`config.mk`:
```
export PLATFORM = asap7
export DESIGN_NAME = pixel_stream_loader
export DESIGN_NICKNAME = d
export VERILOG_FILES = /design/src/rtl/pixel_stream_loader.sv
export SDC_FILE = /design/constraint.sdc
export NUM_CORES = 1
export LEC_CHECK = 0
export ABC_AREA = 1
export BUFFER_PORTS_ARGS = -buffer_cell BUFx2_ASAP7_75t_R
export CORE_MARGIN = 1.2
export CORE_UTILIZATION = 40
export CORNER = BC
export CTS_CLUSTER_DIAMETER = 30
export DETAILED_ROUTE_END_ITERATION = 8
export GPL_ROUTABILITY_DRIVEN = 1
export GPL_TIMING_DRIVEN = 0
export PLACE_DENSITY_LB_ADDON = 0.05
export SYNTH_ARGS = -nofsm -noshare
export SYNTH_HDL_FRONTEND = slang
export SYNTH_SLANG_ARGS = --single-unit
export TNS_END_PERCENT = 50
```
`constraint.sdc`:
```
# times in ps, capacitances in fF
create_clock -name clk -period 170 [get_ports clk]
set_input_delay 34 -clock clk [delete_from_list [all_inputs] [get_ports clk]]
set_output_delay 34 -clock clk [all_outputs]
set_load 1 [all_outputs]
```
`src/rtl/pixel_stream_loader.sv`:
```
// rtl/pixel_stream_loader.sv - raster pixel stream to image memory write port loader
//
// Accepts a raster-ordered 1-bit pixel stream (valid/ready), generates x/y
// write addresses, write strobe and data for the image memory, pulses start
// once a complete frame is stored, then holds off input until the filter
// reports fullImageDone (rising edge).
//
// Ports:
//   clk, reset         clock, synchronous active-high reset
//   pixelIn            pixel value of the offered beat
//   pixelValid         source offers a beat
//   frameStart         beat is pixel (0,0) of a frame
//   pixelReady         loader accepts a beat this cycle
//   fullImageDone      filter finished with the stored frame
//   writeMem           image memory write strobe
//   xAddressOut        column address of the write
//   yAddressOut        row address of the write
//   dataOut            pixel written
//   start              one-cycle pulse: frame stored, begin filtering
//   busy               first accepted pixel until fullImageDone edge
//   frameError         one-cycle pulse on frameStart received mid-frame
//   framesLoaded       (PIXEL_LOADER_STATS_EN) start pulse count, wraps
//   beatsDropped       (PIXEL_LOADER_STATS_EN) discarded/abandoned pixels, saturates
//
// Optional feature macro: PIXEL_LOADER_STATS_EN

module pixel_stream_loader #(
  parameter int IMG_WIDTH  = 160,
  parameter int IMG_HEIGHT = 120,
  parameter int ADDR_W     = 8
) (
  input  logic              clk,
  input  logic              reset,
  input  logic              pixelIn,
  input  logic              pixelValid,
  input  logic              frameStart,
  output logic              pixelReady,
  input  logic              fullImageDone,
  output logic              writeMem,
  output logic [ADDR_W-1:0] xAddressOut,
  output logic [ADDR_W-1:0] yAddressOut,
  output logic              dataOut,
  output logic              start,
  output logic              busy,
  output logic              frameError
`ifdef PIXEL_LOADER_STATS_EN
  ,
  output logic [15:0]       framesLoaded,
  output logic [15:0]       beatsDropped
`endif
);

  typedef enum logic [1:0] {
    S_IDLE,
    S_LOAD,
    S_KICK,
    S_WAIT_DONE
  } state_t;

  state_t            state_q, state_d;
  logic [ADDR_W-1:0] x_q, x_d;
  logic [ADDR_W-1:0] y_q, y_d;
  logic              write_q, write_d;
  logic [ADDR_W-1:0] xaddr_q, xaddr_d;
  logic [ADDR_W-1:0] yaddr_q, yaddr_d;
  logic              data_q, data_d;
  logic              start_q, start_d;
  logic              busy_q, busy_d;
  logic              err_q, err_d;
  logic              ready_q, ready_d;
  logic              done_prev_q, done_prev_d;

  logic accept;
  logic x_last;
  logic y_last;
  logic done_rise;

  assign accept    = pixelValid && ready_q;
  assign x_last    = (x_q == ADDR_W'(IMG_WIDTH - 1));
  assign y_last    = (y_q == ADDR_W'(IMG_HEIGHT - 1));
  // Edge against the registered copy so a level still high from the
  // previous frame does not release the loader early.
  assign done_rise = fullImageDone && !done_prev_q;

  always_comb begin
    state_d     = state_q;
    x_d         = x_q;
    y_d         = y_q;
    write_d     = 1'b0;
    xaddr_d     = xaddr_q;
    yaddr_d     = yaddr_q;
    data_d      = data_q;
    start_d     = 1'b0;
    busy_d      = busy_q;
    err_d       = 1'b0;
    done_prev_d = fullImageDone;

    case (state_q)
      S_IDLE: begin
        // Beats without frameStart are discarded until a frame begins.
        if (accept && frameStart) begin
          write_d = 1'b1;
          xaddr_d = '0;
          yaddr_d = '0;
          data_d  = pixelIn;
          x_d     = ADDR_W'(1);
          y_d     = '0;
          busy_d  = 1'b1;
          state_d = S_LOAD;
        end
      end

      S_LOAD: begin
        if (accept) begin
          write_d = 1'b1;
          data_d  = pixelIn;
          if (frameStart) begin
            // Resync: abandon the partial frame, this beat becomes (0,0).
            err_d   = 1'b1;
            xaddr_d = '0;
            yaddr_d = '0;
            x_d     = ADDR_W'(1);
            y_d     = '0;
          end else begin
            xaddr_d = x_q;
            yaddr_d = y_q;
            if (x_last) begin
              x_d = '0;
              if (y_last) begin
                y_d     = '0;
                state_d = S_KICK;
              end else begin
                y_d = y_q + ADDR_W'(1);
              end
            end else begin
              x_d = x_q + ADDR_W'(1);
            end
          end
        end
      end

      S_KICK: begin
        // One cycle after the final beat, so start lands the cycle after
        // the final write.
        start_d = 1'b1;
        state_d = S_WAIT_DONE;
      end

      S_WAIT_DONE: begin
        if (done_rise) begin
          busy_d  = 1'b0;
          x_d     = '0;
          y_d     = '0;
          state_d = S_IDLE;
        end
      end

      default: begin
        state_d = S_IDLE;
      end
    endcase

    ready_d = (state_d == S_IDLE) || (state_d == S_LOAD);
  end

  always_ff @(posedge clk) begin
    if (reset) begin
      state_q     <= S_IDLE;
      x_q         <= '0;
      y_q         <= '0;
      write_q     <= 1'b0;
      xaddr_q     <= '0;
      yaddr_q     <= '0;
      data_q      <= 1'b0;
      start_q     <= 1'b0;
      busy_q      <= 1'b0;
      err_q       <= 1'b0;
      ready_q     <= 1'b1;
      done_prev_q <= 1'b0;
    end else begin
      state_q     <= state_d;
      x_q         <= x_d;
      y_q         <= y_d;
      write_q     <= write_d;
      xaddr_q     <= xaddr_d;
      yaddr_q     <= yaddr_d;
      data_q      <= data_d;
      start_q     <= start_d;
      busy_q      <= busy_d;
      err_q       <= err_d;
      ready_q     <= ready_d;
      done_prev_q <= done_prev_d;
    end
  end

  assign pixelReady  = ready_q;
  assign writeMem    = write_q;
  assign xAddressOut = xaddr_q;
  assign yAddressOut = yaddr_q;
  assign dataOut     = data_q;
  assign start       = start_q;
  assign busy        = busy_q;
  assign frameError  = err_q;

`ifdef PIXEL_LOADER_STATS_EN
  logic [15:0] frames_q, frames_d;
  logic [15:0] dropped_q, dropped_d;
  logic [31:0] drop_inc;
  logic [31:0] drop_sum;

  always_comb begin
    frames_d = frames_q + (start_d ? 16'd1 : 16'd0);
    drop_inc = 32'd0;
    if (accept && (state_q == S_IDLE) && !frameStart) begin
      drop_inc = 32'd1;
    end else if (accept && (state_q == S_LOAD) && frameStart) begin
      // Pixels already written in the abandoned frame.
      drop_inc = 32'(y_q) * 32'(IMG_WIDTH) + 32'(x_q);
    end
    drop_sum  = 32'(dropped_q) + drop_inc;
    dropped_d = (drop_sum > 32'h0000_FFFF) ? 16'hFFFF : drop_sum[15:0];
  end

  always_ff @(posedge clk) begin
    if (reset) begin
      frames_q  <= '0;
      dropped_q <= '0;
    end else begin
      frames_q  <= frames_d;
      dropped_q <= dropped_d;
    end
  end

  assign framesLoaded = frames_q;
  assign beatsDropped = dropped_q;
`endif

endmodule

```
# Word level (Yosys, flattened, before mapping)
# Cells that the tools add are included.
# totals
reg_bits	41
in_bits	6
out_inout_bits	22
# op_classes
add_sub_neg	2
n_eq_ne	10
muxes	36
bitwise_logic	2
reduce_logical	15
# ops
op	count
8-bit two-way mux	14
8-bit one-hot mux with 3 select lines	2
8-bit one-hot mux with 2 select lines	2
8-bit by 1-bit adder with 8-bit output (second input constant)	2
2-bit two-way mux	6
8-bit by 7-bit == test with 1-bit output (second input constant)	1
8-bit == test (second input constant)	1
1-bit two-way mux	8
2-bit one-hot mux with 4 select lines	1
2-bit inequality test (second input constant)	3
1-bit one-hot mux with 2 select lines	3
3-bit AND reduction	2
5-bit AND reduction	1
2-bit by 1-bit == test with 1-bit output (second input constant)	2
2-bit == test (second input constant)	2
2-bit logical NOT	2
4-bit AND reduction	1
2-bit nonzero test	2
1-bit logical AND	3
3-bit inequality test (second input constant)	1
3-bit nonzero test	1
3-bit OR reduction	1
1-bit NOT	2
1-bit logical NOT	1
1-bit logical OR	1

# Depth between registers and ports, before layout
# Gate-level depths: netlist of the first run.
# logic_depth
ltp_word	8
mapped_depth	9
depth_no_buf	9

# Worst setup path before layout of the first run
# OpenSTA, ideal clock, no wires.
# synth_path
path_type	reg2reg
from	register x_q[3]
to	register y_q[1]
setup_ps	14.0
arrival_time_ps	173.2
required_ps	156.0
setup_slack_ps	-17.3
path_stages_with_launch	9
path_buffers	1
period_less_slack_ps	187.3
path_cell_list	DFFHQNx1 > NOR2x1 > NAND2x1 > NOR2x1 > AOI21x1 > NOR2x2 > BUFx6f > OR2x2 > AOI21x1
# synth_via
elab_chain_len	3
# synth_lines
element	line	source
start, declared	61	logic [ADDR_W-1:0] x_q, x_d;
start signal, assigned	169	x_q <= '0;
start signal, assigned	182	x_q <= x_d;
8-bit == test	79	assign x_last = (x_q == ADDR_W'(IMG_WIDTH - 1));
3-bit inequality test (no line)	-	
5-bit AND reduction (no line)	-	
end signal, assigned	183	y_q <= y_d;
end, declared	62	logic [ADDR_W-1:0] y_q, y_d;
# Every way passes these cells.
# A chain may end at the register's enable or synchronous reset.

# Worst setup path in the final report of the first run
# layout_path
from	register state_q[1]
to	register y_q[0]
# layout_via
elab_chain_len	3
# layout_lines
element	line	source
start, declared	60	state_t state_q, state_d;
start signal, assigned	181	state_q <= state_d;
2-bit by 1-bit == test with 1-bit output (tied with other cells)	98	case (state_q)
3-bit inequality test (no line) (tied with other cells)	-	
5-bit AND reduction (no line)	-	
# Several ways; a longest one is shown, not always the timed one.

==> run_summary.xml, run 1 <==
<?xml version="1.0" encoding="UTF-8"?>
<metrics>
  <group name="critical_path">
    <metric name="cp.arrival" unit="ps">209</metric>
    <metric name="crit_fanout" unit="">6</metric>
    <metric name="end_kind" unit="">flop</metric>
    <metric name="worst-endpoint-required" unit="ps">198</metric>
    <metric name="critical_path.startpoint_type" unit="">flop</metric>
    <metric name="timing.setup.critical_path_class" unit="">reg2reg</metric>
  </group>
  <group name="route">
    <metric name="routed-via-count" unit="">2083</metric>
    <metric name="drt-pass1-iter-count" unit="">2</metric>
    <metric name="routed_wire_length_per_instance" unit="microns">1.499</metric>
    <metric name="avgViaCountPerCell" unit="">5.555</metric>
    <metric name="route.antenna.remaining_nets" unit="">0</metric>
    <metric name="finalWirelength" unit="microns">562</metric>
    <metric name="drtIter0Drc" unit="">41</metric>
    <metric name="remaining_drc_errors" unit="">0</metric>
  </group>
  <group name="synth">
    <metric name="synth.cell_area" unit="sq um">31.23</metric>
    <metric name="ys_warn_count" unit="">1</metric>
    <metric name="synth.lib_cells_used.distinct" unit="">26</metric>
    <metric name="synth_fp_nets" unit="">260</metric>
    <metric name="ys_seq_elements" unit="">41</metric>
    <metric name="seq_total_area_yosys" unit="%">38.28</metric>
    <metric name="ys_async_sr_fraction" unit="%">0</metric>
    <metric name="synth.avg_cell_area" unit="sq um">0.1230</metric>
    <metric name="syn_inst" unit="">254</metric>
    <metric name="leading_register_cell_type_out_of_synthesis" unit="">DFFHQNx1_ASAP7_75t_R</metric>
  </group>
  <group name="clock_tree">
    <metric name="tritoncts.num_buffers" unit="">5</metric>
    <metric name="clk_latency" unit="ps">40</metric>
    <metric name="clkTransAtPathRegs" unit="ps">30</metric>
    <metric name="cts_tree" unit="">done</metric>
    <metric name="cts.root.buffer_cell" unit="">BUFx2_ASAP7_75t_R</metric>
    <metric name="clock_sinks" unit="">41</metric>
    <metric name="cts_buffer_depth" unit="">2</metric>
    <metric name="cts.htree.levels" unit="">2</metric>
  </group>
  <group name="die">
    <metric name="initial_core_util" unit="%">41.32</metric>
    <metric name="rows" unit="">32</metric>
    <metric name="design.die.area" unit="sq um">126.2</metric>
    <metric name="coreArea" unit="sq um">75.58</metric>
    <metric name="chipHeight" unit="microns">11.24</metric>
    <metric name="ioPinCount" unit="">28</metric>
    <metric name="chipWidth" unit="microns">11.24</metric>
  </group>
  <group name="sta">
    <metric name="fin_ws" unit="ps">-10.94</metric>
    <metric name="final-hold-violation-count" unit="">0</metric>
    <metric name="achievable-frequency" unit="GHz">5.527</metric>
    <metric name="timing.max_slew.rel_slack" unit="%">85.53</metric>
    <metric name="setup_repair_after_global_routing_missed_its_margin" unit="">yes</metric>
    <metric name="final_max_slew_viol_count" unit="">0</metric>
    <metric name="setup_failing_eps_final" unit="">16</metric>
    <metric name="final_sum_of_negative_setup_slack" unit="ps">-108.3</metric>
    <metric name="period_share" unit="%">106.4</metric>
    <metric name="period_minus_slack" unit="ps">180.9</metric>
    <metric name="worst_clock_skew" unit="ps">4.210</metric>
    <metric name="transition_time_of_the_tightest_slew_check_pin" unit="ps">46.31</metric>
  </group>
  <group name="layout">
    <metric name="area.growth.synth_to_final" unit="%">23.34</metric>
    <metric name="insertedDiodeCount" unit="">0</metric>
    <metric name="layout.core_utilization" unit="%">50.96</metric>
    <metric name="final_layout_size_suffix_gt1_share" unit="%">40.51</metric>
    <metric name="finish.net_count" unit="">316</metric>
    <metric name="layout.cells.most_common_list" unit="">38 x DFFHQNx1_ASAP7_75t_R, 37 x INVx1_ASAP7_75t_R, 37 x BUFx2_ASAP7_75t_R</metric>
    <metric name="most_common_cell_after_layout_fill_and_taps_aside" unit="">DFFHQNx1_ASAP7_75t_R</metric>
    <metric name="fillCellCount" unit="">421</metric>
    <metric name="finalNonFillerCells" unit="">375</metric>
  </group>
  <group name="pwr">
    <metric name="power_density_over_the_cells" unit="nW/um^2">18870</metric>
    <metric name="irDropWorstVdd" unit="V">0.004625</metric>
    <metric name="cellLeakagePower" unit="nW">24.86</metric>
  </group>
  <group name="grt">
    <metric name="gr-usage-all-layers" unit="%">5.783</metric>
    <metric name="grt_max_degree" unit="">13</metric>
    <metric name="grt_pass1_vias" unit="">2031</metric>
    <metric name="grt_pass1_wl" unit="microns">933</metric>
    <metric name="grt_remaining_overflow" unit="">0</metric>
  </group>
  <group name="placed_design">
    <metric name="buffer_ports.inserted" unit="">27</metric>
    <metric name="dp_hpwl" unit="microns">416.1</metric>
    <metric name="place.detailed.instances" unit="">345</metric>
    <metric name="place.gp.congestion" unit="">0.5184</metric>
  </group>
  <group name="min_path">
    <metric name="hold_path_class" unit="">in2reg</metric>
  </group>
  <group name="status">
    <metric name="violations_in_the_final_reports" unit="">negative setup slack</metric>
    <metric name="status" unit="">finished with violations</metric>
  </group>
  <group name="flow_run">
    <metric name="drv.max_cap_violation_count" unit="">0</metric>
  </group>
</metrics>
==> per-layer routing <==
metal  track usage [%]  wire (microns)
M6                   0               0
M5               1.397              11
M4               2.312              41
M3               10.49             242
M2               14.13             266
M7                   0               0
==> worst max-delay path: stages, from the launching register on <==
cell and delay [ps]:
DFFHQNx2_ASAP7_75t_R 54, INVx2_ASAP7_75t_R 12, AND4x2_ASAP7_75t_R 32, NOR2x2_ASAP7_75t_R 15, NOR2x2_ASAP7_75t_R 17, BUFx4f_ASAP7_75t_R 20, NAND2x1_ASAP7_75t_R 9, AOI21x1_ASAP7_75t_R 8
==> registers in the layout, summed over array words and instances, names as in the netlist <==
signal and flops:
xAddressOut 8, x_q 8, yAddressOut 8, y_q 8, state_q 2, busy 1
dataOut 1, done_prev_q 1, frameError 1, pixelReady 1, start 1, writeMem 1
==> report_power, final <==
| group | leakage (nW) | internal [W] | total [W] | switching [W] |
|---|---|---|---|---|
| registers | 6.81 | 0.000374 | 0.000378 | 0.00000394 |
| logic | 17.4 | 0.0000529 | 0.000117 | 0.0000639 |
| clock network | 0.620 | 0.000108 | 0.000232 | 0.000124 |
==> cell usage after synthesis (all sizes together), types with 7 or more instances <==
library cell  count  share of area (%)
INV              42                6.1
DFFHQN           41                 38
NOR2             28                8.2
NAND2            24                6.9
AND2             16                4.5
AOI21            15                5.6
AND3             14                3.9
AO21             14                3.9
OAI21            14                5.2
BUF              10                2.8
OA211             7                2.6
OR2               7                2.0
==> repair_timing <==
| action | 4_1_cts | 5_1_grt |
|---|---|---|
| hold buffers | 0 | 0 |
| gates resized for setup | 20 | 3 |
| gates cloned | 1 | 0 |
| setup buffers | 19 | 2 |
| pin swaps | 10 | 7 |
| setup endpoints to repair | 33 | 33 |
==> stage by stage <==
stage          setup WS [ps]  power (W)  cell area [sq um]  hold WS [ps]
2_1_floorplan         -16.69  0.0004693              31.23         36.15
3_3_place_gp          -36.89  0.0004903              35.06         42.90
3_5_place_dp          -34.49  0.0004903              35.06         43.08
4_1_cts               -9.356  0.0007292              38.26         2.640
5_1_grt               -17.41  0.0007472              38.52         1.416
6_report              -10.94  0.0007267              38.52         3.459
==> final timing paths <==
path / start / to / slack, ps / depth (start not counted)
max reg2reg: state_q[1] / y_q[0] / -11 / 7
min reg2reg: busy / busy / 45 / 2
min: fullImageDone / done_prev_q / 3 / 2
max: state_q[1] / y_q[0] / -11 / 7
==> kinds of logic after synthesis <==
kind of cell | after synthesis | synth area share [%]
flops | 41 | 38.28
buf+inv | 52 | 8.917
simple gates | 96 | 28.94
xor+xnor | 7 | 3.595
compound gates | 58 | 20.26
==> area by class of cell <==
cell class / instances / area (sq um) / share of cell area (%)
buffer: 10 / 1.035 / 2.687
clock buffer: 8 / 0.8311 / 2.157
inverter: 42 / 1.968 / 5.110
multi-input combinational: 161 / 16.72 / 43.41
sequential: 41 / 12.00 / 31.15
tap: 64 / 1.866 / 4.845
timing repair buffer: 49 / 4.097 / 10.64
Note: power is estimated with default switching activity, not from simulation.
==> run 2: changes to the inputs <==
--- a/config.mk
+++ b/config.mk
@@ -7,8 +7,10 @@
 export LEC_CHECK = 0
 export ABC_AREA = 1
 export BUFFER_PORTS_ARGS = -buffer_cell BUFx2_ASAP7_75t_R
+export CELL_PAD_IN_SITES_DETAIL_PLACEMENT = 1
+export CELL_PAD_IN_SITES_GLOBAL_PLACEMENT = 2
 export CORE_MARGIN = 1.2
-export CORE_UTILIZATION = 40
+export CORE_UTILIZATION = 34
 export CORNER = BC
 export CTS_CLUSTER_DIAMETER = 30
 export DETAILED_ROUTE_END_ITERATION = 8
==> run 2 against run 1 <==
Against the previous run: the flow still finishes with violations (negative setup slack); non-clock buffer count increased by 4; global-route usage decreased by 0.56 points; hold slack better by 0.62 ps; flip-flop and latch count is the same; via count rose by 2.9%; sequential share of layout area shrank 0.38 points; largest power group unchanged; combinational power barely moved; die area increased by 14%; register-to-register slack gained 3 ps; worst setup slack gained 3.5 ps; maximum frequency is 1.9% higher; critical path depth increased by 2.
==> run_summary.xml, run 2 (synthesis gave the netlist of run 1 again) <==
<?xml version="1.0" encoding="UTF-8"?>
<metrics>
  <group name="status">
    <metric name="violations_in_the_final_reports" unit="">negative setup slack</metric>
    <metric name="status" unit="">finished with violations</metric>
  </group>
  <group name="critical_path">
    <metric name="end_kind" unit="">flop</metric>
    <metric name="critical_path.startpoint_type" unit="">flop</metric>
    <metric name="cp.arrival" unit="ps">207</metric>
    <metric name="timing.setup.critical_path_class" unit="">reg2reg</metric>
    <metric name="worst-endpoint-required" unit="ps">199</metric>
    <metric name="crit_fanout" unit="">5</metric>
  </group>
  <group name="layout">
    <metric name="finalNonFillerCells" unit="">383</metric>
    <metric name="fillCellCount" unit="">600</metric>
    <metric name="insertedDiodeCount" unit="">0</metric>
    <metric name="final_layout_size_suffix_gt1_share" unit="%">42.54</metric>
    <metric name="most_common_cell_after_layout_fill_and_taps_aside" unit="">DFFHQNx1_ASAP7_75t_R</metric>
    <metric name="area.sequential" unit="sq um">12.00</metric>
    <metric name="finish.net_count" unit="">320</metric>
    <metric name="area.growth.synth_to_final" unit="%">24.88</metric>
    <metric name="layout.cells.most_common_list" unit="">38 x DFFHQNx1_ASAP7_75t_R, 37 x BUFx2_ASAP7_75t_R, 35 x INVx1_ASAP7_75t_R</metric>
    <metric name="multi_input_gate_area_in_the_final_layout" unit="sq um">16.90</metric>
  </group>
  <group name="route">
    <metric name="routed-via-count" unit="">2144</metric>
    <metric name="drtIter0Drc" unit="">38</metric>
    <metric name="avgViaCountPerCell" unit="">5.598</metric>
    <metric name="remaining_drc_errors" unit="">0</metric>
    <metric name="drt-pass1-iter-count" unit="">2</metric>
    <metric name="route.antenna.remaining_nets" unit="">0</metric>
    <metric name="finalWirelength" unit="microns">636</metric>
    <metric name="routed_wire_length_per_instance" unit="microns">1.661</metric>
  </group>
  <group name="die">
    <metric name="rows" unit="">34</metric>
    <metric name="ioPinCount" unit="">28</metric>
    <metric name="design.die.area" unit="sq um">143.6</metric>
    <metric name="chipHeight" unit="microns">11.98</metric>
    <metric name="chipWidth" unit="microns">11.98</metric>
    <metric name="coreArea" unit="sq um">87.25</metric>
    <metric name="initial_core_util" unit="%">35.79</metric>
  </group>
  <group name="sta">
    <metric name="transition_time_of_the_tightest_slew_check_pin" unit="ps">47.94</metric>
    <metric name="setup_repair_after_global_routing_missed_its_margin" unit="">yes</metric>
    <metric name="achievable-frequency" unit="GHz">5.634</metric>
    <metric name="worst_clock_skew" unit="ps">4.751</metric>
    <metric name="worst_hold_slack" unit="ps">4.081</metric>
    <metric name="fin_ws" unit="ps">-7.478</metric>
    <metric name="setup_failing_eps_final" unit="">16</metric>
    <metric name="timing.max_slew.rel_slack" unit="%">85.02</metric>
    <metric name="final_max_slew_viol_count" unit="">0</metric>
    <metric name="period_minus_slack" unit="ps">177.5</metric>
    <metric name="final-hold-violation-count" unit="">0</metric>
    <metric name="period_share" unit="%">104.4</metric>
  </group>
  <group name="clock_tree">
    <metric name="cts_tree" unit="">done</metric>
    <metric name="clk_latency" unit="ps">41</metric>
    <metric name="clkTransAtPathRegs" unit="ps">32</metric>
    <metric name="cts.htree.levels" unit="">2</metric>
    <metric name="tritoncts.num_buffers" unit="">5</metric>
    <metric name="cts.root.buffer_cell" unit="">BUFx2_ASAP7_75t_R</metric>
    <metric name="cts_buffer_depth" unit="">2</metric>
    <metric name="ctsHoldBuffers" unit="">0</metric>
    <metric name="clock_sinks" unit="">41</metric>
  </group>
  <group name="grt">
    <metric name="grt_max_degree" unit="">14</metric>
    <metric name="gr-usage-all-layers" unit="%">5.226</metric>
    <metric name="grt_remaining_overflow" unit="">0</metric>
    <metric name="grt_pass1_vias" unit="">2063</metric>
    <metric name="grt_pass1_wl" unit="microns">987</metric>
  </group>
  <group name="placed_design">
    <metric name="buffer_ports.inserted" unit="">27</metric>
    <metric name="place.gp.congestion" unit="">0.5258</metric>
    <metric name="dp_hpwl" unit="microns">450.4</metric>
    <metric name="place.detailed.instances" unit="">349</metric>
  </group>
  <group name="pwr">
    <metric name="irDropWorstVdd" unit="V">0.004199</metric>
    <metric name="cellLeakagePower" unit="nW">25.43</metric>
    <metric name="power_density_over_the_cells" unit="nW/um^2">18340</metric>
    <metric name="report.power.total" unit="W">0.0007152</metric>
  </group>
  <group name="flow_run">
    <metric name="drv.max_cap_violation_count" unit="">0</metric>
  </group>
  <group name="min_path">
    <metric name="hold_path_class" unit="">in2reg</metric>
  </group>
</metrics>
## run 2: final timing paths
check / endpoint / cells after the start / startpoint / slack [ps]
setup / recovery: y_q[1] / 9 / pixelReady / -7
hold / removal: done_prev_q / 2 / fullImageDone / 4
setup reg to reg: y_q[1] / 9 / pixelReady / -7
hold reg to reg: busy / 2 / busy / 44
## run 2: per-layer routing
metal  GRT usage [%]  vias to the layer above  wire [microns]
M7                 0                        -               0
M6                 0                        0               0
M5             1.365                        0              14
M4             1.703                       18              29
M3             9.896                       49             291
M2             12.43                     1158             301
M1                 -                      919               -
## run 2: through the flow
| stage | worst slack, ps | TNS (ps) | util [%] | cell area (sq um) |
|---|---|---|---|---|
| floorplan | -16.69 | -198.1 | - | 31.23 |
| global placement | -37.06 | -717.1 | 40.32 | 35.18 |
| detailed placement | -35.93 | -688.4 | 40.32 | 35.18 |
| CTS | -7.063 | -50.32 | 43.20 | 37.69 |
| global route | -14.14 | -234.6 | 44.70 | 39.00 |
| finish | -7.478 | -70.86 | 44.70 | 39.00 |
## run 2: layout make-up
cell class | count | share of cell area [%]
inverters | 42 | 5.009
clock buffers | 6 | 1.533
multi-input cells | 161 | 43.33
flip-flops and latches | 41 | 30.77
clock inverters | 2 | 0.3738
repair buffers | 53 | 11.21
well taps | 68 | 5.084
plain buffers | 10 | 2.692
## run 2: repair_timing
item / CTS / global route
gates cloned: 1 / 2
resized for setup: 11 / 17
endpoints found under the setup margin: 33 / 32
setup buffers: 16 / 7
pin swaps: 5 / 12
## run 2: worst max-delay path, stage by stage (launching register included)
cell and delay (ps):
DFFHQNx1_ASAP7_75t_R 45, INVx3_ASAP7_75t_R 8, NAND2x2_ASAP7_75t_R 12, AOI211x1_ASAP7_75t_R 12, BUFx6f_ASAP7_75t_R 17, NOR2x2_ASAP7_75t_R 11
NOR2x2_ASAP7_75t_R 14, BUFx6f_ASAP7_75t_R 18, OR2x2_ASAP7_75t_R 17, AOI21x1_ASAP7_75t_R 7
## run 2: where the power goes
group	switching, W	internal [W]
Combinational	0.0000657	0.0000545
Sequential	0.00000386	0.000374
Clock	0.000130	0.0000869
==> run 3: changes to the inputs <==
--- a/config.mk
+++ b/config.mk
@@ -17,6 +17,7 @@
 export GPL_ROUTABILITY_DRIVEN = 1
 export GPL_TIMING_DRIVEN = 0
 export PLACE_DENSITY_LB_ADDON = 0.05
+export SKIP_CTS_REPAIR_TIMING = 1
 export SYNTH_ARGS = -nofsm -noshare
 export SYNTH_HDL_FRONTEND = slang
 export SYNTH_SLANG_ARGS = --single-unit
==> run 3 against run 2 <==
Against the previous run: the run still ends with negative setup slack unresolved; die area is the same; flip-flop and latch count unchanged; non-clock buffer count shrank 5; utilization shrank 0.084 points; global-route usage fell by 0.30 points; total power barely moved; largest cell class unchanged.
==> run_summary.xml, run 3 (synthesis gave the netlist of run 1 again) <==
<?xml version="1.0" encoding="UTF-8"?>
<metrics>
  <group name="min_path">
    <metric name="holdPathStages" unit="">2</metric>
    <metric name="hold_path_class" unit="">in2reg</metric>
  </group>
  <group name="sta">
    <metric name="final_sum_of_negative_setup_slack" unit="ps">-145.2</metric>
    <metric name="setup_failing_eps_final" unit="">16</metric>
    <metric name="achievable-frequency" unit="GHz">5.499</metric>
    <metric name="final-hold-violation-count" unit="">0</metric>
    <metric name="timing.max_slew.rel_slack" unit="%">84.52</metric>
    <metric name="final_max_slew_viol_count" unit="">0</metric>
    <metric name="setup_repair_after_global_routing_missed_its_margin" unit="">yes</metric>
    <metric name="period_share" unit="%">107.0</metric>
    <metric name="period_minus_slack" unit="ps">181.8</metric>
    <metric name="transition_time_of_the_tightest_slew_check_pin" unit="ps">49.53</metric>
    <metric name="fin_ws" unit="ps">-11.85</metric>
    <metric name="worst_clock_skew" unit="ps">4.017</metric>
  </group>
  <group name="die">
    <metric name="design.die.area" unit="sq um">143.6</metric>
    <metric name="chipHeight" unit="microns">11.98</metric>
    <metric name="rows" unit="">34</metric>
    <metric name="chipWidth" unit="microns">11.98</metric>
    <metric name="coreArea" unit="sq um">87.25</metric>
    <metric name="initial_core_util" unit="%">35.79</metric>
    <metric name="ioPinCount" unit="">28</metric>
  </group>
  <group name="placed_design">
    <metric name="place.gp.congestion" unit="">0.5258</metric>
    <metric name="buffer_ports.inserted" unit="">27</metric>
    <metric name="dp_hpwl" unit="microns">450.4</metric>
    <metric name="place.detailed.instances" unit="">349</metric>
    <metric name="dpl-instance-area" unit="sq um">35.18</metric>
  </group>
  <group name="layout">
    <metric name="layout.cells.most_common_list" unit="">38 x DFFHQNx1_ASAP7_75t_R, 37 x INVx1_ASAP7_75t_R, 36 x BUFx2_ASAP7_75t_R</metric>
    <metric name="final_layout_size_suffix_gt1_share" unit="%">41.94</metric>
    <metric name="area.sequential" unit="sq um">12.00</metric>
    <metric name="finalNonFillerCells" unit="">378</metric>
    <metric name="layout.core_utilization" unit="%">44.62</metric>
    <metric name="area.growth.synth_to_final" unit="%">24.65</metric>
    <metric name="multi_input_gate_area_in_the_final_layout" unit="sq um">17.01</metric>
    <metric name="finish.net_count" unit="">315</metric>
    <metric name="most_common_cell_after_layout_fill_and_taps_aside" unit="">DFFHQNx1_ASAP7_75t_R</metric>
    <metric name="insertedDiodeCount" unit="">0</metric>
    <metric name="fillCellCount" unit="">594</metric>
    <metric name="post-route-cell-area" unit="sq um">38.93</metric>
  </group>
  <group name="route">
    <metric name="wl_m3" unit="microns">273</metric>
    <metric name="m2Wirelength" unit="microns">289</metric>
    <metric name="finalWirelength" unit="microns">603</metric>
    <metric name="drtIter0Drc" unit="">48</metric>
    <metric name="remaining_drc_errors" unit="">0</metric>
    <metric name="routed-via-count" unit="">2115</metric>
    <metric name="m4_wirelength" unit="microns">25</metric>
    <metric name="drt-pass1-iter-count" unit="">2</metric>
    <metric name="avgViaCountPerCell" unit="">5.595</metric>
    <metric name="routed_wire_length_per_instance" unit="microns">1.595</metric>
    <metric name="route.antenna.remaining_nets" unit="">0</metric>
  </group>
  <group name="clock_tree">
    <metric name="cts_tree" unit="">done</metric>
    <metric name="cts.root.buffer_cell" unit="">BUFx2_ASAP7_75t_R</metric>
    <metric name="clock_sinks" unit="">41</metric>
    <metric name="cts_buffer_depth" unit="">2</metric>
    <metric name="clkTransAtPathRegs" unit="ps">30</metric>
    <metric name="clk_latency" unit="ps">41</metric>
    <metric name="tritoncts.num_buffers" unit="">5</metric>
    <metric name="cts.htree.levels" unit="">2</metric>
  </group>
  <group name="pwr">
    <metric name="power_density_over_the_cells" unit="nW/um^2">18390</metric>
    <metric name="irDropWorstVdd" unit="V">0.004346</metric>
    <metric name="cellLeakagePower" unit="nW">25.15</metric>
  </group>
  <group name="grt">
    <metric name="grt_busiest_layer" unit="">M2</metric>
    <metric name="gr-usage-all-layers" unit="%">4.927</metric>
    <metric name="groute.layer.m2.usage" unit="%">11.70</metric>
    <metric name="grt_util_m3" unit="%">9.213</metric>
    <metric name="grt_pass1_wl" unit="microns">935</metric>
    <metric name="grt_max_degree" unit="">14</metric>
    <metric name="grtUsagem4" unit="%">1.703</metric>
    <metric name="grt_pass1_vias" unit="">1968</metric>
    <metric name="grt_remaining_overflow" unit="">0</metric>
  </group>
  <group name="critical_path">
    <metric name="cp.arrival" unit="ps">212</metric>
    <metric name="critical_path.startpoint_type" unit="">flop</metric>
    <metric name="crit_fanout" unit="">5</metric>
    <metric name="end_kind" unit="">flop</metric>
    <metric name="ff2ff_path_depth" unit="">8</metric>
    <metric name="timing.setup.critical_path_class" unit="">reg2reg</metric>
    <metric name="worst-endpoint-required" unit="ps">200</metric>
  </group>
  <group name="flow_run">
    <metric name="drv.max_cap_violation_count" unit="">0</metric>
  </group>
  <group name="status">
    <metric name="status" unit="">finished with violations</metric>
    <metric name="violations_in_the_final_reports" unit="">negative setup slack</metric>
  </group>
</metrics>
[run 3: layout make-up]
type                    count  share of cell area [%]
plain buffers              10                   2.921
clock buffers               6                   1.536
clock inverters             2                  0.3745
inverters                  42                   5.094
multi-input cells         161                   43.71
flip-flops and latches     41                   30.82
well taps                  68                   5.094
repair buffers             48                   10.45
[run 3: critical path, stage by stage (launching register included)]
cell,delay [ps]
DFFHQNx2_ASAP7_75t_R,53
NOR2x2_ASAP7_75t_R,16
NAND2x2_ASAP7_75t_R,13
NOR2x1_ASAP7_75t_R,12
AOI21x1_ASAP7_75t_R,16
NOR2x2_ASAP7_75t_R,14
BUFx4f_ASAP7_75t_R,19
OR2x2_ASAP7_75t_R,18
AOI21x1_ASAP7_75t_R,8
[run 3: path summary, 6_finish.rpt]
kind,from,end,slack [ps]
setup / recovery,x_q[3],y_q[1],-12
hold / removal,fullImageDone,done_prev_q,4
setup reg to reg,x_q[3],y_q[1],-12
hold reg to reg,busy,busy,44
[run 3: layer usage]
layer  part of all wire (%)  vias to the layer above
M7                        0                        -
M6                        0                        0
M5                      2.3                        0
M4                      4.1                       18
M3                       45                       41
M2                       48                     1147
M1                        -                      909
[run 3: stage by stage]
stage / total power, W / setup WS [ps] / hold slack (ps)
2_1_floorplan: 0.0004693 / -16.69 / 36.15
5_1_grt: 0.0007387 / -17.92 / 0.7618
6_report: 0.0007159 / -11.85 / 4.119
4_1_cts: 0.0006990 / -38.48 / 2.990
3_5_place_dp: 0.0004917 / -35.93 / 43.30
3_3_place_gp: 0.0004917 / -37.06 / 43.05
[run 3: power by group]
group,switching (W),total [W],internal (W)
clock network,0.000129,0.000215,0.0000868
logic,0.0000656,0.000122,0.0000562
registers,0.00000467,0.000379,0.000374
total,0.000199,0.000716,0.000517
